This run uses the ASAP7 PDK with modified .lib files. The gates' delay, capacitance and power values were changed, so the results differ from those of the original ASAP7. The other PDK files (.lef, .gds, wire RC) are unchanged.

===== src/rtl/adc_clk_gen_pkg.sv =====
// rtl/adc_clk_gen_pkg.sv - shared defaults and types for the multi-channel ADC sample-clock generator
package adc_clk_gen_pkg;

  localparam int CW_DEFAULT       = 16;
  localparam int DEF_HALF_DEFAULT = 781;
  localparam int NCH_MAX          = 8;

  typedef logic [CW_DEFAULT-1:0] half_t;
  typedef logic [2:0]            ch_idx_t;

  // Channel-select width never drops below one bit, even for a single channel.
  function automatic int ch_width(input int nch);
    return (nch > 1) ? $clog2(nch) : 1;
  endfunction

endpackage


===== src/rtl/adc_clk_gen_if.sv =====
// rtl/adc_clk_gen_if.sv - control/status bundle for adc_clk_gen; ADC_CLK_GEN_PHASE_EN adds wr_phase
interface adc_clk_gen_if
  import adc_clk_gen_pkg::*;
#(
  parameter int NCH = 2,
  parameter int CW  = CW_DEFAULT
) ();

  localparam int WCH = ch_width(NCH);

  logic [NCH-1:0] en;
  logic           sync;
  logic           wr;
  logic [WCH-1:0] wr_ch;
  logic [CW-1:0]  wr_half;
`ifdef ADC_CLK_GEN_PHASE_EN
  logic [CW-1:0]  wr_phase;
`endif
  logic [NCH-1:0] clk_out;
  logic [NCH-1:0] tick;
  logic [NCH-1:0] pending;

  modport master (
    output en, sync, wr, wr_ch, wr_half,
`ifdef ADC_CLK_GEN_PHASE_EN
    output wr_phase,
`endif
    input  clk_out, tick, pending
  );

  modport slave (
    input  en, sync, wr, wr_ch, wr_half,
`ifdef ADC_CLK_GEN_PHASE_EN
    input  wr_phase,
`endif
    output clk_out, tick, pending
  );

endinterface


===== src/rtl/adc_clk_gen_ch.sv =====
// rtl/adc_clk_gen_ch.sv - one divided-clock channel with boundary-staged half-period
// ADC_CLK_GEN_PHASE_EN adds a staged start phase loaded on restart.
module adc_clk_gen_ch
  import adc_clk_gen_pkg::*;
#(
  parameter int CW       = CW_DEFAULT,
  parameter int DEF_HALF = DEF_HALF_DEFAULT
) (
  input  logic          clk,
  input  logic          rst,
  input  logic          i_en,
  input  logic          i_sync,
  input  logic          i_wr,
  input  logic [CW-1:0] i_wr_half,
`ifdef ADC_CLK_GEN_PHASE_EN
  input  logic [CW-1:0] i_wr_phase,
`endif
  output logic          o_clk_out,
  output logic          o_tick,
  output logic          o_pending
);

  logic [CW-1:0] r_cnt;
  logic [CW-1:0] r_half_act;
  logic [CW-1:0] r_half_pend;
  logic          r_pending;
  logic          r_clk_out;
  logic          r_tick;
  logic          r_en_q;

  logic          w_hit;
  logic          w_restart;
  logic          w_boundary;
  logic          w_apply;
  logic [CW-1:0] w_half_new;
  logic [CW-1:0] w_start;

  assign w_hit      = (r_cnt == r_half_act);
  assign w_restart  = i_sync | ~r_en_q;
  // Falling toggle is the only point where the active half-period may change.
  assign w_boundary = i_en & ~w_restart & w_hit & r_clk_out;
  assign w_apply    = ~i_en | i_sync | w_boundary;
  assign w_half_new = i_wr ? i_wr_half : (r_pending ? r_half_pend : r_half_act);

`ifdef ADC_CLK_GEN_PHASE_EN
  logic [CW-1:0] r_phase_act;
  logic [CW-1:0] r_phase_pend;
  logic [CW-1:0] w_phase_new;
  logic [CW-1:0] w_phase_eff;
  logic [CW-1:0] w_half_eff;

  assign w_phase_new = i_wr ? i_wr_phase : (r_pending ? r_phase_pend : r_phase_act);
  assign w_phase_eff = w_apply ? w_phase_new : r_phase_act;
  assign w_half_eff  = w_apply ? w_half_new  : r_half_act;
  assign w_start     = (w_phase_eff < w_half_eff) ? w_phase_eff : w_half_eff;

  always_ff @(posedge clk or negedge rst) begin
    if (!rst) begin
      r_phase_act  <= '0;
      r_phase_pend <= '0;
    end else if (w_apply) begin
      r_phase_act  <= w_phase_new;
      r_phase_pend <= w_phase_new;
    end else if (i_wr) begin
      r_phase_pend <= i_wr_phase;
    end
  end
`else
  assign w_start = '0;
`endif

  always_ff @(posedge clk or negedge rst) begin
    if (!rst) begin
      r_cnt       <= '0;
      r_half_act  <= CW'(DEF_HALF);
      r_half_pend <= CW'(DEF_HALF);
      r_pending   <= 1'b0;
      r_clk_out   <= 1'b0;
      r_tick      <= 1'b0;
      r_en_q      <= 1'b0;
    end else begin
      r_en_q <= i_en;

      if (w_apply) begin
        r_half_act  <= w_half_new;
        r_half_pend <= w_half_new;
        r_pending   <= 1'b0;
      end else if (i_wr) begin
        r_half_pend <= i_wr_half;
        r_pending   <= 1'b1;
      end

      if (!i_en) begin
        r_cnt     <= '0;
        r_clk_out <= 1'b0;
        r_tick    <= 1'b0;
      end else if (w_restart) begin
        r_cnt     <= w_start;
        r_clk_out <= 1'b0;
        r_tick    <= 1'b0;
      end else if (w_hit) begin
        r_cnt     <= '0;
        r_clk_out <= ~r_clk_out;
        r_tick    <= ~r_clk_out;
      end else begin
        r_cnt     <= r_cnt + CW'(1);
        r_tick    <= 1'b0;
      end
    end
  end

  assign o_clk_out = r_clk_out;
  assign o_tick    = r_tick;
  assign o_pending = r_pending;

endmodule


===== src/rtl/adc_clk_gen.sv =====
// rtl/adc_clk_gen.sv - NCH-channel ADC sample-clock generator; ADC_CLK_GEN_PHASE_EN enables start phase
module adc_clk_gen
  import adc_clk_gen_pkg::*;
#(
  parameter int NCH      = 2,
  parameter int CW       = CW_DEFAULT,
  parameter int DEF_HALF = DEF_HALF_DEFAULT
) (
  input logic          clk,
  input logic          rst,
  adc_clk_gen_if.slave bus
);

  localparam int WCH = ch_width(NCH);

  logic [NCH-1:0] w_wr;

  // Out-of-range wr_ch matches no generate index, so such writes are dropped.
  for (genvar g = 0; g < NCH; g++) begin : g_ch
    assign w_wr[g] = bus.wr && (bus.wr_ch == WCH'(g));

    adc_clk_gen_ch #(
      .CW       (CW),
      .DEF_HALF (DEF_HALF)
    ) u_ch (
      .clk        (clk),
      .rst        (rst),
      .i_en       (bus.en[g]),
      .i_sync     (bus.sync),
      .i_wr       (w_wr[g]),
      .i_wr_half  (bus.wr_half),
`ifdef ADC_CLK_GEN_PHASE_EN
      .i_wr_phase (bus.wr_phase),
`endif
      .o_clk_out  (bus.clk_out[g]),
      .o_tick     (bus.tick[g]),
      .o_pending  (bus.pending[g])
    );
  end

endmodule


===== src/flat_wrapper.sv =====
// flat-port wrapper written by rule: the top's interface ports become plain ports
module adc_clk_gen_flat import adc_clk_gen_pkg::*;
#(
  parameter int NCH      = 2,
  parameter int CW       = CW_DEFAULT,
  parameter int DEF_HALF = DEF_HALF_DEFAULT
)
  (clk, rst, bus_en, bus_sync, bus_wr, bus_wr_ch, bus_wr_half, bus_clk_out, bus_tick, bus_pending);
  adc_clk_gen_if #(.NCH(NCH), .CW(CW)) bus_i ();
  input logic clk;
  input logic rst;
  input wire logic [$bits(bus_i.en)-1:0] bus_en;
  input wire logic [$bits(bus_i.sync)-1:0] bus_sync;
  input wire logic [$bits(bus_i.wr)-1:0] bus_wr;
  input wire logic [$bits(bus_i.wr_ch)-1:0] bus_wr_ch;
  input wire logic [$bits(bus_i.wr_half)-1:0] bus_wr_half;
  output wire logic [$bits(bus_i.clk_out)-1:0] bus_clk_out;
  output wire logic [$bits(bus_i.tick)-1:0] bus_tick;
  output wire logic [$bits(bus_i.pending)-1:0] bus_pending;
  assign bus_i.en = bus_en;
  assign bus_i.sync = bus_sync;
  assign bus_i.wr = bus_wr;
  assign bus_i.wr_ch = bus_wr_ch;
  assign bus_i.wr_half = bus_wr_half;
  assign bus_clk_out = bus_i.clk_out;
  assign bus_tick = bus_i.tick;
  assign bus_pending = bus_i.pending;
  adc_clk_gen #(.NCH(NCH), .CW(CW), .DEF_HALF(DEF_HALF)) u_core (.clk(clk), .rst(rst), .bus(bus_i));
endmodule

===== config.mk =====
export PLATFORM = asap7
export DESIGN_NAME = adc_clk_gen_flat
export DESIGN_NICKNAME = d
export VERILOG_FILES = /design/src/rtl/adc_clk_gen_pkg.sv /design/src/rtl/adc_clk_gen_if.sv /design/src/rtl/adc_clk_gen_ch.sv /design/src/rtl/adc_clk_gen.sv /design/src/flat_wrapper.sv
export SDC_FILE = /design/constraint.sdc
export NUM_CORES = 1
export LEC_CHECK = 0
export ABC_AREA = 1
export BC_NLDM_LIB_FILES = /design/modified/asap7sc7p5t_AO_RVT_FF_nldm_211120.lib /design/modified/asap7sc7p5t_INVBUF_RVT_FF_nldm_220122.lib /design/modified/asap7sc7p5t_OA_RVT_FF_nldm_211120.lib /design/modified/asap7sc7p5t_SIMPLE_RVT_FF_nldm_211120.lib /design/modified/asap7sc7p5t_SEQ_RVT_FF_nldm_220123.lib
export BUFFER_PORTS_ARGS = -buffer_cell BUFx4_ASAP7_75t_R
export CAP_MARGIN = 40
export CORE_MARGIN = 1.2
export CORE_UTILIZATION = 44
export CORNER = BC
export CTS_BUF_LIST = BUFx16f_ASAP7_75t_R
export DETAILED_ROUTE_END_ITERATION = 6
export PLACE_DENSITY = 0.6
export SYNTH_ARGS = -nofsm -noshare
export SYNTH_HDL_FRONTEND = slang
export SYNTH_SLANG_ARGS = --single-unit
export TNS_END_PERCENT = 20

===== constraint.sdc =====
# times in ps, capacitances in fF
create_clock -name clk -period 345 [get_ports clk]
set_input_delay 69 -clock clk [delete_from_list [all_inputs] [get_ports clk]]
set_output_delay 69 -clock clk [all_outputs]
set_load 0.5 [all_outputs]

===== asap7_excerpts/config.mk =====
# From asap7/config.mk (excerpt)
# The design's config.mk overrides what is set with ?=.
export DONT_USE_CELLS          = *x1p*_ASAP7* *xp*_ASAP7*
export DONT_USE_CELLS          += SDF* ICG*
export MIN_ROUTING_LAYER       ?= M2
export MIN_CLK_ROUTING_LAYER   ?= M4
export MAX_ROUTING_LAYER       ?= M7

===== asap7_excerpts/tech.lef =====
# From asap7/lef/asap7_tech_1x_201209.lef (excerpt)
LAYER M1
  TYPE ROUTING ;
  DIRECTION VERTICAL ;
  PITCH 0.036 ;
  WIDTH 0.018 ;
END M1
LAYER M2
  TYPE ROUTING ;
  DIRECTION HORIZONTAL ;
  WIDTH 0.018 ;
  PITCH 0.045 0.036 ;
END M2
LAYER M3
  TYPE ROUTING ;
  DIRECTION VERTICAL ;
  PITCH 0.036 ;
  WIDTH 0.018 ;
END M3
LAYER M4
  TYPE ROUTING ;
  DIRECTION HORIZONTAL ;
  PITCH 0.048 ;
  WIDTH 0.024 ;
END M4
LAYER M5
  TYPE ROUTING ;
  DIRECTION VERTICAL ;
  PITCH 0.048 ;
  WIDTH 0.024 ;
END M5
LAYER M6
  TYPE ROUTING ;
  DIRECTION HORIZONTAL ;
  PITCH 0.064 ;
  WIDTH 0.032 ;
END M6
LAYER M7
  TYPE ROUTING ;
  DIRECTION VERTICAL ;
  PITCH 0.064 ;
  WIDTH 0.032 ;
  TYPE ROUTING ;
  DIRECTION VERTICAL ;
END M7
# From asap7/lef/asap7sc7p5t_28_R_1x_220121a.lef (excerpt)
SITE asap7sc7p5t
  CLASS CORE ;
  SIZE 0.054 BY 0.270 ;
END asap7sc7p5t

===== asap7_excerpts/setRC.tcl =====
# From asap7/setRC.tcl (excerpt)
# Resistance in kohm and capacitance in fF, per um of wire. Final timing uses extracted values instead.
set_layer_rc -layer M2 -resistance 4.62311E-02 -capacitance 1.84542E-01
set_layer_rc -layer M3 -resistance 3.63251E-02 -capacitance 1.53955E-01
set_layer_rc -layer M4 -resistance 2.03083E-02 -capacitance 1.89434E-01
set_layer_rc -layer M5 -resistance 1.93005E-02 -capacitance 1.71593E-01
set_layer_rc -layer M6 -resistance 1.18619E-02 -capacitance 1.76146E-01
set_layer_rc -layer M7 -resistance 1.25311E-02 -capacitance 1.47030E-01
set_wire_rc -signal -resistance 3.23151E-02 -capacitance 1.73323E-01
set_wire_rc -clock -resistance 5.13971E-02 -capacitance 1.44549E-01

===== asap7_excerpts/modified/cells.lib =====
/* modified .lib (not the original values) */
/* An excerpt, not the whole library; the values are the modified ones that the flow read. It holds,
   for a selection of cell families, the type with the most total area after synthesis of run 1. It
   also covers part of the worst setup path after layout of run 1. Some of that path's arcs have
   their delay table, with only the index points near the path's slews and loads. Further tables are
   examples, with their first few index points only. All files have the units and conditions of the
   first. Other cells, attributes and tables are omitted. */
/* /design/modified/asap7sc7p5t_AO_RVT_FF_nldm_211120.lib (modified) */
library (asap7sc7p5t_AO_RVT_FF_nldm_211120) {
  delay_model : table_lookup;
  capacitive_load_unit (1,ff);
  leakage_power_unit : "1pW";
  time_unit : "1ps";
  voltage_unit : "1V";
  nom_voltage : 0.77;
  lu_table_template (delay_template_7x7_x1) {
    variable_1 : input_net_transition;
    variable_2 : total_output_net_capacitance;
  }
  power_lut_template (power_template_7x7_x1) {
    variable_1 : input_transition_time;
    variable_2 : total_output_net_capacitance;
  }
  cell (AOI21x1_ASAP7_75t_R) {
    area : 0.11664;
    leakage_power () {
      value : 54.939;
    }
    pin (Y) {
      direction : output;
      function : "(!A1 * !B) + (!A2 * !B)";
      max_capacitance : 23.04;
      timing () {
        related_pin : "A1";
        timing_sense : negative_unate;
        timing_type : combinational;
        cell_rise (delay_template_7x7_x1) {
          index_1 ("5, 10");
          index_2 ("0.36, 0.72, 1.44");
          values ( \
            "6.80368, 7.98498, 10.2358", \
            "7.87552, 9.18876, 11.4785" \
          );
        }
      }
      internal_power () {
        related_pin : "B";
        when : "(!A1 * !A2)";
        rise_power (power_template_7x7_x1) {
          index_1 ("5, 10, 20");
          index_2 ("0.36, 0.72, 1.44");
          values ( \
            "0.360528, 0.365836, 0.371353", \
            "0.354461, 0.357406, 0.3626", \
            "0.359173, 0.360226, 0.362116" \
          );
        }
      }
    }
    pin (A1) {
      direction : input;
      capacitance : 1.33897;
    }
    pin (A2) {
      direction : input;
      capacitance : 1.17695;
    }
    pin (B) {
      direction : input;
      capacitance : 1.34095;
    }
  }
}
/* /design/modified/asap7sc7p5t_INVBUF_RVT_FF_nldm_220122.lib (modified) */
library (asap7sc7p5t_INVBUF_RVT_FF_nldm_211120) {
  lu_table_template (delay_template_7x7_x1) {
    variable_1 : input_net_transition;
    variable_2 : total_output_net_capacitance;
  }
  cell (BUFx2_ASAP7_75t_R) {
    area : 0.0729;
    leakage_power () {
      value : 70.4527;
    }
    pin (Y) {
      direction : output;
      function : "A";
      max_capacitance : 92.16;
    }
    pin (A) {
      direction : input;
      capacitance : 0.848252;
    }
  }
  cell (BUFx4_ASAP7_75t_R) {
    area : 0.10206;
    pin (Y) {
      direction : output;
      function : "A";
      max_capacitance : 184.32;
      timing () {
        related_pin : "A";
        timing_sense : positive_unate;
        timing_type : combinational;
        cell_rise (delay_template_7x7_x1) {
          index_1 ("160, 320");
          index_2 ("2.88, 5.76");
          values ( \
            "58.0197, 62.1591", \
            "72.4337, 77.0675" \
          );
        }
      }
    }
    pin (A) {
      direction : input;
      capacitance : 0.85549;
    }
  }
  cell (INVx1_ASAP7_75t_R) {
    area : 0.04374;
    leakage_power () {
      value : 31.3116;
    }
    pin (Y) {
      direction : output;
      function : "!A";
      max_capacitance : 46.08;
      timing () {
        related_pin : "A";
        timing_sense : negative_unate;
        timing_type : combinational;
        cell_rise (delay_template_7x7_x1) {
          index_1 ("20, 40");
          index_2 ("11.52, 23.04, 46.08");
          values ( \
            "55.3577, 98.3171, 184.552", \
            "65.6094, 108.74, 194.494" \
          );
        }
      }
    }
    pin (A) {
      direction : input;
      capacitance : 0.704227;
    }
  }
}
/* /design/modified/asap7sc7p5t_OA_RVT_FF_nldm_211120.lib (modified) */
library (asap7sc7p5t_OA_RVT_FF_nldm_211120) {
  lu_table_template (delay_template_7x7_x1) {
    variable_1 : input_net_transition;
    variable_2 : total_output_net_capacitance;
  }
  power_lut_template (power_template_7x7_x1) {
    variable_1 : input_transition_time;
    variable_2 : total_output_net_capacitance;
  }
  cell (OAI21x1_ASAP7_75t_R) {
    area : 0.11664;
    leakage_power () {
      value : 55.8605;
    }
    pin (Y) {
      direction : output;
      function : "(!A1 * !A2) + (!B)";
      max_capacitance : 46.08;
      timing () {
        related_pin : "A1";
        timing_sense : negative_unate;
        timing_type : combinational;
        cell_rise (delay_template_7x7_x1) {
          index_1 ("5, 10, 20");
          index_2 ("0.72, 1.44, 2.88");
          values ( \
            "7.85282, 9.82624, 13.6444", \
            "9.40341, 11.3459, 15.1757", \
            "11.9912, 14.3937, 18.4962" \
          );
        }
      }
      internal_power () {
        related_pin : "B";
        when : "(!A1 * A2)";
        rise_power (power_template_7x7_x1) {
          index_1 ("5, 10, 20");
          index_2 ("0.72, 1.44, 2.88");
          values ( \
            "0.551447, 0.56211, 0.57694", \
            "0.538672, 0.545106, 0.558702", \
            "0.538825, 0.543708, 0.548795" \
          );
        }
      }
    }
    pin (A1) {
      direction : input;
      capacitance : 1.51184;
    }
    pin (A2) {
      direction : input;
      capacitance : 1.31628;
    }
    pin (B) {
      direction : input;
      capacitance : 1.68225;
    }
  }
}
/* /design/modified/asap7sc7p5t_SIMPLE_RVT_FF_nldm_211120.lib (modified) */
library (asap7sc7p5t_SIMPLE_RVT_FF_nldm_250407) {
  lu_table_template (delay_template_7x7) {
    variable_1 : input_net_transition;
    variable_2 : total_output_net_capacitance;
  }
  cell (AND3x1_ASAP7_75t_R) {
    area : 0.08748;
    cell_leakage_power : 38.6894;
    leakage_power () {
      value : 38.6894;
    }
    pin (Y) {
      direction : output;
      function : "(A * B * C)";
      max_capacitance : 46.08;
      timing () {
        related_pin : "A";
        timing_sense : positive_unate;
        timing_type : combinational;
        cell_rise (delay_template_7x7) {
          index_1 ("5, 10, 20");
          index_2 ("0.72, 1.44");
          values ( \
            "15.7137, 18.2676", \
            "16.9664, 19.5061", \
            "19.4497, 22.0027" \
          );
        }
      }
    }
    pin (A) {
      direction : input;
      capacitance : 0.718654;
    }
    pin (B) {
      direction : input;
      capacitance : 0.673692;
    }
    pin (C) {
      direction : input;
      capacitance : 0.709959;
    }
  }
  cell (NAND2x1_ASAP7_75t_R) {
    area : 0.08748;
    cell_leakage_power : 79.5949;
    leakage_power () {
      value : 79.5949;
    }
    pin (Y) {
      direction : output;
      function : "(!A) + (!B)";
      max_capacitance : 46.08;
      timing () {
        related_pin : "A";
        timing_sense : negative_unate;
        timing_type : combinational;
        cell_rise (delay_template_7x7) {
          index_1 ("5, 10");
          index_2 ("0.72, 1.44, 2.88");
          values ( \
            "12.6406, 15.9042, 22.2484", \
            "15.3122, 18.5954, 24.9827" \
          );
        }
      }
    }
    pin (A) {
      direction : input;
      capacitance : 1.54294;
    }
    pin (B) {
      direction : input;
      capacitance : 1.54519;
    }
  }
  cell (NOR2x1_ASAP7_75t_R) {
    area : 0.08748;
    cell_leakage_power : 27.5237;
    leakage_power () {
      value : 27.5237;
    }
    pin (Y) {
      direction : output;
      function : "(!A * !B)";
      max_capacitance : 46.08;
      timing () {
        related_pin : "A";
        timing_sense : negative_unate;
        timing_type : combinational;
        cell_rise (delay_template_7x7) {
          index_1 ("5, 10");
          index_2 ("0.72, 1.44");
          values ( \
            "7.61952, 9.74092", \
            "8.98815, 11.1773" \
          );
        }
      }
    }
    pin (A) {
      direction : input;
      capacitance : 1.26375;
    }
    pin (B) {
      direction : input;
      capacitance : 1.28086;
    }
  }
  cell (TIEHIx1_ASAP7_75t_R) {
    area : 0.04374;
    cell_leakage_power : 0.492962;
    leakage_power () {
      value : 0.492962;
    }
    pin (H) {
      direction : output;
      function : "1";
    }
  }
  cell (XOR2x2_ASAP7_75t_R) {
    area : 0.16038;
    cell_leakage_power : 132.485;
    leakage_power () {
      value : 132.485;
    }
    pin (Y) {
      direction : output;
      function : "(A * !B) + (!A * B)";
      max_capacitance : 92.16;
      timing () {
        related_pin : "A";
        timing_sense : non_unate;
        timing_type : combinational;
        cell_rise (delay_template_7x7) {
          index_1 ("5, 10");
          index_2 ("1.44, 2.88");
          values ( \
            "42.4823, 47.2368", \
            "45.1809, 49.943" \
          );
        }
      }
    }
    pin (A) {
      direction : input;
      capacitance : 1.10537;
    }
    pin (B) {
      direction : input;
      capacitance : 1.20073;
    }
  }
}
/* /design/modified/asap7sc7p5t_SEQ_RVT_FF_nldm_220123.lib (modified) */
library (asap7sc7p5t_SEQ_RVT_FF_nldm_220123) {
  lu_table_template (delay_template_7x7) {
    variable_1 : input_net_transition;
    variable_2 : total_output_net_capacitance;
  }
  power_lut_template (passive_power_template_7x1) {
    variable_1 : input_transition_time;
  }
  cell (DFFASRHQNx1_ASAP7_75t_R) {
    area : 0.37908;
    leakage_power () {
      value : 127.75;
    }
    pin (QN) {
      direction : output;
      function : "IQN";
      max_capacitance : 46.08;
      timing () {
        related_pin : "CLK";
        timing_sense : non_unate;
        timing_type : rising_edge;
        cell_fall (delay_template_7x7) {
          index_1 ("5, 10, 20");
          index_2 ("1.44, 2.88");
          values ( \
            "59.4478, 68.7322", \
            "61.7075, 70.9929", \
            "65.8176, 75.1157" \
          );
        }
      }
    }
    pin (CLK) {
      direction : input;
      capacitance : 0.669192;
      internal_power () {
        when : "(!D * !RESETN * !SETN * !QN)";
        rise_power (passive_power_template_7x1) {
          index_1 ("5, 10, 20");
          values ( \
            "0.357915, 0.352736, 0.34772" \
          );
        }
      }
    }
    pin (D) {
      direction : input;
      capacitance : 0.829161;
    }
    pin (RESETN) {
      direction : input;
      capacitance : 1.06787;
    }
    pin (SETN) {
      direction : input;
      capacitance : 1.54873;
    }
    ff (IQN,IQNN) {
      clear : "!SETN";
      clocked_on : "CLK";
      next_state : "!D";
      preset : "!RESETN";
    }
  }
}

Results with the modified .lib:
# Word level (Yosys, flattened, before mapping)
# Cells that the tools add are included.
# Widths: inputs -> output; s select.
# classes
n_eq_ne	4
reduce_logical	4
add_sub_neg	2
div	0
shifts	0
n_mux	30
n_mul	0
n_bitwise	21
n_lt_le_gt_ge	0
# op_table
operator	count
$mux 16	14
$add 16x1->16 const B	2
$eq 16x16->1	2
$mux 1	16
$not 1->1	9
$and 1x1->1	6
$ne 3x1->1 const B	2
$or 1x1->1	6
$reduce_bool 2->1	2
$logic_and 1x1->1	2
# totals
register_bits	104
latch_bits	0
out_inout_bits	6
memories	0
word_cells	75
mem_bits_ro	0
ram_bits	0

# Logic depth before layout (Yosys ltp)
# Gate-level depths: netlist of run 1.
# logic_depth
word_depth	8
ltp_mapped	9
mapped_depth_nobuf	8

# By module
# From an unflattened synthesis of run 1, not the netlist that was laid out.
# unflattened
cells_unflattened	611
hier_area_um2	88.588
# modules_own_cells
mod	area_per_inst_um2	cells_per_inst	instances	seq_area_each_um2
adc_clk_gen_ch	44.148	304	2	19.712
adc_clk_gen	0.292	3	1	0.000

# Least setup slack after synthesis of run 1
# Ideal clock, no wire load.
# synth_timing
path_kind	reg-to-reg
startpoint	register u_core.g_ch[1].u_ch.r_cnt[11]
endpoint	register u_core.g_ch[1].u_ch.r_half_pend[10]
setup_time_ps	23.1
n_path_buf	1
required_ps	321.9
synth_period_minus_slack_ps	282.3
stages_incl_launch_ff	10
arrival_time_ps	259.2
setup_slack_ps	62.7
path_cell_list	DFFASRHQNx1 AND2x2 OAI22x1 NOR2x1 AND2x4 AND2x4 AOI21x1 OAI21x1 BUFx6f OAI21x1
# synth_via
elab_chain_len	5
elab_cells_between_ends	6
cone_classes	eq/ne (1); mux (1); bitwise (3); reduce/logical (1)
# synth_lines
element	line_no	source
start, declared	adc_clk_gen_ch.sv:23	logic [CW-1:0] r_cnt;
start signal, assigned	adc_clk_gen_ch.sv:98	r_cnt <= w_start;
start signal, assigned	adc_clk_gen_ch.sv:106	r_cnt <= r_cnt + CW'(1);
$eq 16x16->1 *	adc_clk_gen_ch.sv:38	assign w_hit = (r_cnt == r_half_act);
$and 1x1->1 * (2 in a row)	adc_clk_gen_ch.sv:41	assign w_boundary = i_en & ~w_restart & w_hit & r_clk_out;
$or 1x1->1 *	adc_clk_gen_ch.sv:42	assign w_apply = ~i_en | i_sync | w_boundary;
$mux 16 or $reduce_bool 2->1 (tied branches)	--	
end signal, assigned	adc_clk_gen_ch.sv:76	r_half_pend <= CW'(DEF_HALF);
end signal, assigned	adc_clk_gen_ch.sv:86	r_half_pend <= w_half_new;
end signal, assigned	adc_clk_gen_ch.sv:89	r_half_pend <= i_wr_half;
end, declared	adc_clk_gen_ch.sv:25	logic [CW-1:0] r_half_pend;
# Every way passes the cells marked *; elsewhere a longest branch is shown, timed or not.
# A chain may end at the register's enable or synchronous reset.

# Worst setup path after layout of run 1
# layout_timing
startpoint	register u_core.g_ch[0].u_ch.r_pending
endpoint	output port bus_pending[0]
# layout_rtl
element	line_no	source
start, declared	adc_clk_gen_ch.sv:26	logic r_pending;
start signal, assigned	adc_clk_gen_ch.sv:77	r_pending <= 1'b0;
start signal, assigned	adc_clk_gen_ch.sv:87	r_pending <= 1'b0;
start signal, assigned	adc_clk_gen_ch.sv:90	r_pending <= 1'b1;
end, declared	flat_wrapper.sv:19	output wire logic [$bits(bus_i.pending)-1:0] bus_pending;
# No word-level cell between the ends.

# The excerpt's cells in the synthesized netlist of run 1
# synth_cell_usage
cell_type	count	total_area_um2
DFFASRHQNx1	104	39.424
OAI21x1	100	11.664
AOI21x1	74	8.631
AND3x1	65	5.686
NOR2x1	56	4.899
INVx1	52	2.274
BUFx2	24	1.750
NAND2x1	6	0.525
XOR2x2	1	0.160
TIEHIx1	1	0.044
types not in the excerpt (13)	148	15.061
all cells	631	90.119

# Slew, load and delay along the final worst setup path of run 1
# Extracted parasitics: loads include the wires, and delays are computed at the effective capacitance, not at the whole load.
# layout_path_start
path_kind	reg-to-output
launch_clk_at_ps	57.9
# layout_arcs
cell_type	arc	edge_in_out	input_wire_delay_ps	input_slew_ps	output_load_fF	cell_delay_ps
DFFASRHQNx1	CLK->QN	rise->fall	0.0	16.0	1.89	67.0
INVx1	A->Y	fall->rise	0.2	32.3	17.63	83.2
BUFx4	A->Y	rise->rise	1.5	160.5	0.70	54.9
# layout_capture
arrival_time_ps	264.8
required_ps	276.0
setup_slack_ps	11.2

Results with the modified .lib:
==> results of run 1 <==
[final cells by class]
| cell class | instances | area, µm² |
|---|---|---|
| fillers | 1056 | 97.18 |
| flip-flops and latches | 104 | 39.42 |
| well taps | 104 | 3.033 |
| clock buffers | 9 | 2.887 |
| multi-input cells | 438 | 45.40 |
| clock inverters | 7 | 0.6707 |
| inverters | 54 | 2.406 |
| tie cells | 104 | 4.549 |
| repair buffers | 44 | 4.607 |
[flip-flops by register name (all words and copies together), names as in the netlist]
signal                        flops
u_core.g_ch.u_ch.r_cnt           32
u_core.g_ch.u_ch.o_tick           2
u_core.g_ch.u_ch.r_half_act      32
u_core.g_ch.u_ch.o_pending        2
u_core.g_ch.u_ch.o_clk_out        2
u_core.g_ch.u_ch.r_half_pend     32
u_core.g_ch.u_ch.r_en_q           2
[kinds of logic (layout without fill, tap and decap cells)]
kind of cell	after synthesis	in the layout	synth area share [%]
buffers and inverters	88	114	5.824
other	1	104	0.04854
XOR/XNOR	1	1	0.1780
AO/OA/AOI/OAI	254	254	32.05
flip-flops	104	104	43.75
AND/OR/NAND/NOR	183	183	18.15
[cell usage after synthesis]
| cell | instances | share of area, % |
|---|---|---|
| AND2x2 | 47 | 4.6 |
| AND2x4 | 5 | 0.81 |
| AND3x1 | 65 | 6.3 |
| AND4x1 | 4 | 0.45 |
| AO21x1 | 49 | 4.8 |
| AO31x2 | 2 | 0.52 |
| AOI211x1 | 2 | 0.39 |
| AOI21x1 | 74 | 9.6 |
| BUFx2 | 24 | 1.9 |
| BUFx3 | 5 | 0.49 |
| BUFx4f | 2 | 0.26 |
| BUFx6f | 3 | 0.49 |
| DFFASRHQNx1 | 104 | 44 |
| INVx1 | 52 | 2.5 |
| INVx2 | 2 | 0.13 |
| NAND2x1 | 6 | 0.58 |
| NOR2x1 | 56 | 5.4 |
| OA211x2 | 2 | 0.26 |
| OA21x2 | 9 | 1.0 |
| OAI21x1 | 100 | 13 |
| OAI22x1 | 16 | 2.6 |
| TIEHIx1 | 1 | 0.049 |
| XOR2x2 | 1 | 0.18 |
[per-layer routing]
metal,wire [µm],vias to the layer above
M1,-,2300
M2,664,3534
M3,983,226
M4,101,40
M5,42,0
M6,0,0
M7,0,-
[critical path, cell delays in order, from the launching register on]
cell and delay [ps]:
DFFASRHQNx1 67, INVx1 83, BUFx4 55
[power groups by stage]
stage	clock, mW	combinational [mW]	sequential, mW
after floorplan	0	0.283	0.494
after global placement	0	0.323	0.505
after detailed placement	0	0.328	0.506
after CTS	0.610	0.328	0.497
after global routing	0.623	0.341	0.500
final	0.605	0.327	0.496
[through the flow]
stage | area, µm² | power [mW] | worst slack [ps] | util (%)
after floorplan | 94.62 | 0.7766 | 62.71 | -
after global placement | 99.41 | 0.8277 | 39.08 | 49.66
after detailed placement | 99.41 | 0.8341 | 37.33 | 49.66
after CTS | 103.0 | 1.435 | 0.3762 | 51.44
after global routing | 103.0 | 1.464 | 1.645 | 51.45
final | 103.0 | 1.428 | 11.16 | 51.45
[worst max path at each step]
stage / start / end
floorplan: u_core.g_ch[1].u_ch.r_cnt[11]$_DFF_PN0_ / u_core.g_ch[1].u_ch.r_half_pend[10]$_DFFE_PN0P_
global placement: u_core.g_ch[1].u_ch.r_half_act[6]$_DFFE_PN0P_ / u_core.g_ch[1].u_ch.r_half_pend[4]$_DFFE_PN0P_
detailed placement: u_core.g_ch[1].u_ch.r_half_act[6]$_DFFE_PN0P_ / u_core.g_ch[1].u_ch.r_half_pend[7]$_DFFE_PN0P_
CTS: u_core.g_ch[1].u_ch.o_pending$_DFFE_PN0P_ / bus_pending[1]
global route: u_core.g_ch[0].u_ch.o_pending$_DFFE_PN0P_ / bus_pending[0]
finish: u_core.g_ch[0].u_ch.o_pending$_DFFE_PN0P_ / bus_pending[0]
[repair_timing]
action	in CTS	in global routing
setup buffers	0	0
hold buffers	0	0
gates resized for setup	0	1
setup endpoints to repair	0	1
==> flow_summary.toml, run 1 <==
[run_status]
outcome = "finished, final reports clean"

[drt]
via_per_inst = 7.060
drt-wirelength-per-cell_um = 2.073
vias = 6100
wl_mm = 1.791
antenna_left = 0
first_pass_iters = 4
drcViolationCount = 0
first_iter_violations = 70

[die]
core_um2 = 200.2
dieArea_um2 = 279.3
dieHeight_um = 16.71
num_rows = 52
die_w_um = 16.71
ios = 29
initial_utilization_pct = 45.02

[pwr]
power_density_nw_per_um2 = 13860
p_leak_nw = 32.20
ir_worst_vdd_uv = 7044
power_switching_mw = 0.5052
pwr-share-comb_pct = 22.9
seq_power_share_pct = 34.7
p_int_mw = 0.9226
clkPwrFrac_pct = 42.4
netSwitchingFraction_pct = 35.38

[grt]
grt.busiest_layer = "M3"
use_m4_pct = 1.155
grt.total_usage_pct = 8.063
first_global_vias = 5754
grt_pass1_wl_mm = 2.905
grt_max_degree = 34
use_m2_pct = 17.69
use_m3_pct = 17.85
overflow = 0

[place]
routabilityCongestion = 0.5489
dpl.cell_count = 848
dp_hpwl_mm = 1.375
io_buffer_count = 28

[sta]
worstMarginPinSlew_ps = 161.8
worst_clock_skew_ps = 6.921
rsz0062_at_grt = "false"
period_needed_ps = 333.8
fin_tns_setup_ps = 0
final-hold-violation-count = 0
fin_hold_ws_ps = 15.60
fmax_mhz = 2995
finalSetupViolCount = 0
slew_violations = 0
slew_headroom_pct = 49.43
final.period_utilization_pct = 96.76

[logic_synthesis]
seq_area_frac_synth_pct = 43.75
synthCells = 631
synthDistinctLibCells = 23
synth_seq_cells = 104
synth_area_um2 = 90.12
syn_avg_cell_area_um2 = 0.1428
yosysWarnings = 1

[critical_path]
rrSetupSlack_ps = 34
cp.arrival_ps = 265
crit_fanout = 18
cp-end-kind = "primary output"
critPathLaunchType = "register"
required_ps = 276
crit_type = "reg2out"
reg2reg_to = "u_core.g_ch[0].u_ch.r_half_pend[1]$_DFFE_PN0P_"
r2r_cells = 8
timing.rr.start = "u_core.g_ch[0].u_ch.r_half_act[7]$_DFFE_PN0P_"

[finish]
drive_gt1_share_pct = 16.71
diodes = 0
final_cell_mix = "DFFASRHQNx1, TIEHIx1, OAI21x1"
final_cells = 864
syn_to_final_growth_pct = 14.27
fin_nets = 778

[clocking]
clockBufferDepth = 2
root_buffer = "BUFx16f"
clkSinkCount = 104
cts_buffers = 9
h-tree-depth = 3
worstSkewPairLatency_ps = 61
cts_tree = "done"
clk_pin_slew_ps = 16

[job]
drv_cap = 0

[hold_path]
holdPathStages = 1
holdPathEnd = "u_core.g_ch[0].u_ch.r_en_q$_DFF_PN0_"
hp-start = "bus_en[0]"
min_path_type = "in2reg"
Note: power is estimated with default switching activity, not from simulation.
==> run 2: changes to the inputs <==
Settings changed: ABC_AREA 1 to not set.
Results with the modified .lib:
==> run 2 against run 1 <==
  * Largest cell class is now registers
  * Clock power fell by 2%
  * Highest routed layer unchanged
  * Register-to-register slack got worse by 26 ps
  * Via count fell by 12%
  * Clock-buffer cell count did not move
  * Combinational power fell by 3%
  * Final cell count fell by 9.5%
  * Largest power group unchanged
  * Synthesized cell count fell by 18%
  * Worst setup slack got worse by 3.3 ps
  * Sequential share of layout area rose by 1.7 points
  * Die area fell by 7.1%
  * Sequential power fell by 2%
  * Worst hold slack got worse by 2.0 ps
==> flow_summary.toml, run 2 <==
[critical_path]
crit_type = "reg2reg"
cp.arrival_ps = 378
crit_fanout = 5
cp-end-kind = "register"
critPathLaunchType = "register"
required_ps = 386
rrSetupSlack_ps = 8

[drt]
drt-m2-wl_um = 614
antenna_left = 0
wl_m3_um = 836
first_iter_violations = 75
via_per_inst = 6.889
vias = 5387
drcViolationCount = 0
wl_mm = 1.588
wl_m4_um = 88
drt-wirelength-per-cell_um = 2.031
first_pass_iters = 4

[place]
io_buffer_count = 28
routabilityCongestion = 0.5822
dp_slack_ps = 11.74
dp_hpwl_mm = 1.185

[logic_synthesis]
syn_avg_cell_area_um2 = 0.1590
synthDistinctLibCells = 25
yosysWarnings = 1
synth_simple_gate_area_share_pct = 14.28
yosysTopAreaCell = "DFFASRHQNx1"
synth_xor_area_share_pct = 8.339
synth_comb_area_leader = "compound AO/OA/AOI/OAI gates"
synth_seq_cells = 104
synth_compound_area_share_pct = 22.46
synth_area_um2 = 82.70
yosysTopAreaCellShare_pct = 47.67
ys_top_cells_by_count = "DFFASRHQNx1, INVx1, NAND2x1"
synth_fa_ha_area_share_pct = 0
async_flop_share_pct = 100.0
ys_dominant_reg_cell = "DFFASRHQNx1"
seq_area_frac_synth_pct = 47.67
yosysMostFrequentCell = "DFFASRHQNx1"
yosys-top-cells-area = "DFFASRHQNx1, XOR2x2, OA22x2"
synthCells = 520

[hold_path]
min_path_type = "in2reg"

[die]
ios = 29
num_rows = 50
die_w_um = 16.11
initial_utilization_pct = 44.84
core_um2 = 184.4
dieArea_um2 = 259.5
dieHeight_um = 16.11

[clocking]
h-tree-depth = 3
worstSkewPairLatency_ps = 61
clockBufferDepth = 2
clkSinkCount = 104
cts_tree = "done"
clk_pin_slew_ps = 17
cts_buffers = 9
root_buffer = "BUFx16f"

[finish]
reg_top3 = "u_core.g_ch.u_ch.r_cnt (32), u_core.g_ch.u_ch.r_half_act (32), u_core.g_ch.u_ch.r_half_pend (32)"
syn_to_final_growth_pct = 19.22
fill_cells = 953
final_cell_mix = "DFFASRHQNx1, TIEHIx1, INVx1"
final_util_pct = 53.45
fin_nets = 701
diodes = 0
drive_gt1_share_pct = 34.16

[pwr]
p_leak_nw = 36.41
power_switching_mw = 0.4349
total_power_mw = 1.395
clkPwrFrac_pct = 42.5
seq_power_share_pct = 34.9
ir_worst_vdd_uv = 6331
pwr-share-comb_pct = 22.6
p_int_mw = 0.9599
power_density_nw_per_um2 = 14150
netSwitchingFraction_pct = 31.18

[job]
drv_cap = 0

[sta]
slew_headroom_pct = 60.97
finalSetupViolCount = 0
worstMarginPinSlew_ps = 124.9
worst_clock_skew_ps = 5.411
final.period_utilization_pct = 97.72
slew_violations = 0
rsz0062_at_grt = "false"
fmax_mhz = 2966
fin_tns_setup_ps = 0
period_needed_ps = 337.1
setup_ws_ps = 7.853
final-hold-violation-count = 0

[grt]
overflow = 0
grt_max_degree = 34
grt.total_usage_pct = 7.538
first_global_vias = 4965
grt_pass1_wl_mm = 2.568

[run_status]
outcome = "finished, final reports clean"
## run 2: cell count changes in the layout (fill, tap and decap cells not counted), sizes merged, moves of 36 or more
cell,previous run,this run
AND3,65,23
NAND2,6,52
AO21,49,5
XOR2,1,40
NOR2,56,5
AOI21,74,2
OAI21,100,6
AND2,52,15
BUF,53,89
## run 2: routing by layer
layer	up-vias	track usage, %	part of all wire (%)
M1	2025	-	-
M2	3087	17.04	39
M3	239	15.75	53
M4	36	1.719	5.5
M5	0	2.238	3.0
M6	0	0	0
M7	-	0	0
## run 2: area by class of cell
cell class / count / area [µm²] / share of cell area, %
timing repair buffer: 80 / 8.165 / 8.282
multi-input combinational: 319 / 37.28 / 37.81
tap: 100 / 2.916 / 2.958
clock inverter: 6 / 0.7436 / 0.7542
sequential: 104 / 39.42 / 39.99
clock buffer: 9 / 2.887 / 2.928
inverter: 60 / 2.624 / 2.662
tie: 104 / 4.549 / 4.614
## run 2: metrics by stage
stage / cells / instance area (µm²) / hold slack (ps)
finish: 782 / 98.59 / 13.56
global route: 782 / 98.59 / 13.11
CTS: 780 / 98.42 / 10.87
detailed placement: 765 / 94.78 / 63.04
global placement: 765 / 94.78 / 62.50
floorplan: 623 / 87.20 / 31.09
## run 2: logic make-up (layout without fill, tap and decap cells)
kind of cell | count (synthesis) | in the layout
other | 1 | 104
flip-flops | 104 | 104
AND/OR/NAND/NOR | 131 | 131
AO/OA/AOI/OAI | 145 | 145
XOR/XNOR | 43 | 43
buffers and inverters | 96 | 155
## run 2: path summary, 6_finish.rpt
| check | start | endpoint | cells after the start |
|---|---|---|---|
| max | u_core.g_ch[1].u_ch.r_cnt[3]$_DFF_PN0_ | u_core.g_ch[1].u_ch.r_cnt[15]$_DFF_PN0_ | 6 |
| min | bus_en[1] | u_core.g_ch[1].u_ch.r_en_q$_DFF_PN0_ | 1 |
| max reg2reg | u_core.g_ch[1].u_ch.r_cnt[3]$_DFF_PN0_ | u_core.g_ch[1].u_ch.r_cnt[15]$_DFF_PN0_ | 6 |
| min reg2reg | u_core.g_ch[1].u_ch.r_half_act[6]$_DFFE_PN0P_ | u_core.g_ch[1].u_ch.r_half_act[6]$_DFFE_PN0P_ | 1 |
| max in group asynchronous | rst | u_core.g_ch[0].u_ch.r_half_act[5]$_DFFE_PN0P_ | 3 |
| min in group asynchronous | rst | u_core.g_ch[0].u_ch.r_cnt[1]$_DFF_PN0_ | 1 |
## run 2: power groups by stage
stage	Combinational (mW)	Sequential (mW)	Clock, mW
6_report	0.316	0.486	0.593
5_1_grt	0.327	0.490	0.609
3_5_place_dp	0.314	0.496	0
2_1_floorplan	0.244	0.493	0
3_3_place_gp	0.313	0.495	0
4_1_cts	0.315	0.487	0.597
## run 2: repair_timing
action	in CTS	in global routing
setup endpoints to repair	0	1
hold buffers	0	0
resized for setup	0	0
setup buffers	0	2
## run 2: worst max-delay path, stage by stage, from the launching register on
cell and delay, ps:
DFFASRHQNx1 79, OR5x1 48, OR5x1 49, OR5x1 44, OR3x1 32, XOR2x2 48, AND2x2 16
==> run 3: changes to the inputs <==
Settings changed: BUFFER_PORTS_ARGS -buffer_cell BUFx4_ASAP7_75t_R to not set, CTS_BUF_LIST BUFx16f_ASAP7_75t_R to BUFx8_ASAP7_75t_R BUFx16f_ASAP7_75t_R, DONT_BUFFER_PORTS set to 1, PLACE_DENSITY 0.6 to 0.59.
Results with the modified .lib:
==> run 3 against run 2 <==
  * The flow now finishes with violations (hold timing)
  * Die area unchanged
  * Clock-buffer cell count unchanged
  * First-iteration DRC count up 73%
  * Power down 17%
  * Sequential share of layout area up 1.5 points
  * Core utilization down 2.0 points
  * Sequential power about the same
  * Flip-flop and latch count unchanged
  * Worst setup slack worse by 4.7 ps
  * Global-route usage up 0.19 points
  * Via count up 1.9%
  * Worst hold slack worse by 14 ps
  * Highest routed layer unchanged
==> flow_summary.toml, run 3 (synthesized netlist as in run 2, its figures left out) <==
[pwr]
total_power_mw = 1.161
power_density_nw_per_um2 = 12230
ir_worst_vdd_uv = 3969
p_leak_nw = 33.51

[place]
dp_hpwl_mm = 1.146
dpl.cell_count = 733
io_buffer_count = 0
dpl_cell_area_um2 = 91.40
routabilityCongestion = 0.5307

[drt]
wl_mm = 1.648
first_iter_violations = 130
vias = 5487
first_pass_iters = 3
highest_layer = "M5"
wl_m3_um = 794
drt-wirelength-per-cell_um = 2.146
drcViolationCount = 0
wl_m4_um = 173
via_per_inst = 7.145
drt-m2-wl_um = 652
antenna_left = 0

[finish]
reg_top3 = "u_core.g_ch.u_ch.r_cnt (32), u_core.g_ch.u_ch.r_half_act (32), u_core.g_ch.u_ch.r_half_pend (32)"
fin_area_um2 = 94.95
multi_input_area_um2 = 37.28
drive_gt1_share_pct = 32.49
diodes = 0
regArea_um2 = 39.42
fill_cells = 932
syn_to_final_growth_pct = 14.81
final_cell_mix = "DFFASRHQNx1, TIEHIx1, INVx1"
final_cells = 768
fin_nets = 686

[grt]
first_global_vias = 5058
grt_pass1_wl_mm = 2.607
overflow = 0
grt.total_usage_pct = 7.727
grt_max_degree = 102

[die]
num_rows = 50
dieHeight_um = 16.11
die_w_um = 16.11
initial_utilization_pct = 44.84
ios = 29
core_um2 = 184.4
dieArea_um2 = 259.5

[critical_path]
required_ps = 389
cp.arrival_ps = 386
critPathLaunchType = "register"
cp-end-kind = "register"
crit_fanout = 13
crit_type = "reg2reg"

[clocking]
cts_tree = "done"
cts_buffers = 9
clockBufferDepth = 2
h-tree-depth = 3
clkSinkCount = 104
root_buffer = "BUFx8"
worstSkewPairLatency_ps = 64
clk_pin_slew_ps = 25

[sta]
finalSetupViolCount = 0
worst_clock_skew_ps = 5.884
worstMarginPinSlew_ps = 216.9
period_needed_ps = 341.8
final-hold-violation-count = 1
slew_headroom_pct = 32.22
slew_violations = 0
fin_hold_ws_ps = -0.09973
final.period_utilization_pct = 99.09
fmax_mhz = 2925

[hold_path]
min_path_type = "in2async"

[run_status]
violations = "hold timing"
outcome = "complete, but fails checks"

[job]
drv_cap = 0
run 3: repair_timing:
| item | CTS | global route |
|---|---|---|
| hold buffers | 7 | 9 |
| hold endpoints to repair | 104 | 14 |
| endpoints found under the setup margin | 0 | 11 |
| setup buffers | 0 | 3 |
run 3: routing by layer:
metal  vias up  global-route usage, %
M1        1996                      -
M2        3171                  18.59
M3         303                  14.68
M4          17                  2.706
M5           0                  2.052
M6           0                      0
M7           -                      0
run 3: power breakdown:
group	internal [mW]	switching, mW	leakage [nW]	total (mW)
registers	0.426	0.0583	7.67	0.484
logic	0.172	0.132	24.5	0.304
clock network	0.179	0.195	1.36	0.373
run 3: layout make-up:
cell class                 count  share of cell area (%)
clock buffer                   9                   1.658
clock inverter                 7                  0.4607
inverter                      60                   2.764
multi-input combinational    319                   39.27
sequential                   104                   41.52
tap                          100                   3.071
tie                          104                   4.791
timing repair buffer          65                   6.465
run 3: critical path, stage by stage (launching register included):
cell and delay (ps):
DFFASRHQNx1 84, XOR2x2 49, OR4x1 29, OR5x1 43, OA31x2 30, BUFx6f 29, NAND2x1 21, AO32x1 28
run 3: stage by stage:
stage,setup WS [ps],utilization (%),setup TNS [ps],hold slack (ps)
global route,-1.803,51.48,-1.803,0.02316
global placement,14.29,49.56,0,49.79
detailed placement,12.20,49.56,0,49.80
floorplan,-7.474,-,-7.474,31.09
CTS,6.701,50.98,0,0.1971
finish,3.152,51.48,0,-0.09973
run 3: path summary, 6_finish.rpt:
check                      slack (ps)                                         endpoint                                           from  depth (start not counted)
min in group clk                    3   u_core.g_ch[0].u_ch.r_half_pend[5]$_DFFE_PN0P_                                 bus_wr_half[5]                          1
setup reg to reg                    3  u_core.g_ch[1].u_ch.r_half_pend[15]$_DFFE_PN0P_         u_core.g_ch[1].u_ch.r_cnt[6]$_DFF_PN0_                          7
setup / recovery                    3  u_core.g_ch[1].u_ch.r_half_pend[15]$_DFFE_PN0P_         u_core.g_ch[1].u_ch.r_cnt[6]$_DFF_PN0_                          7
max in group asynchronous         204   u_core.g_ch[1].u_ch.r_half_pend[9]$_DFFE_PN1P_                                            rst                          1
hold / removal                   -0.1    u_core.g_ch[0].u_ch.r_half_act[9]$_DFFE_PN1P_                                            rst                          1
hold reg to reg                    63    u_core.g_ch[1].u_ch.r_half_act[2]$_DFFE_PN1P_  u_core.g_ch[1].u_ch.r_half_act[2]$_DFFE_PN1P_                          1
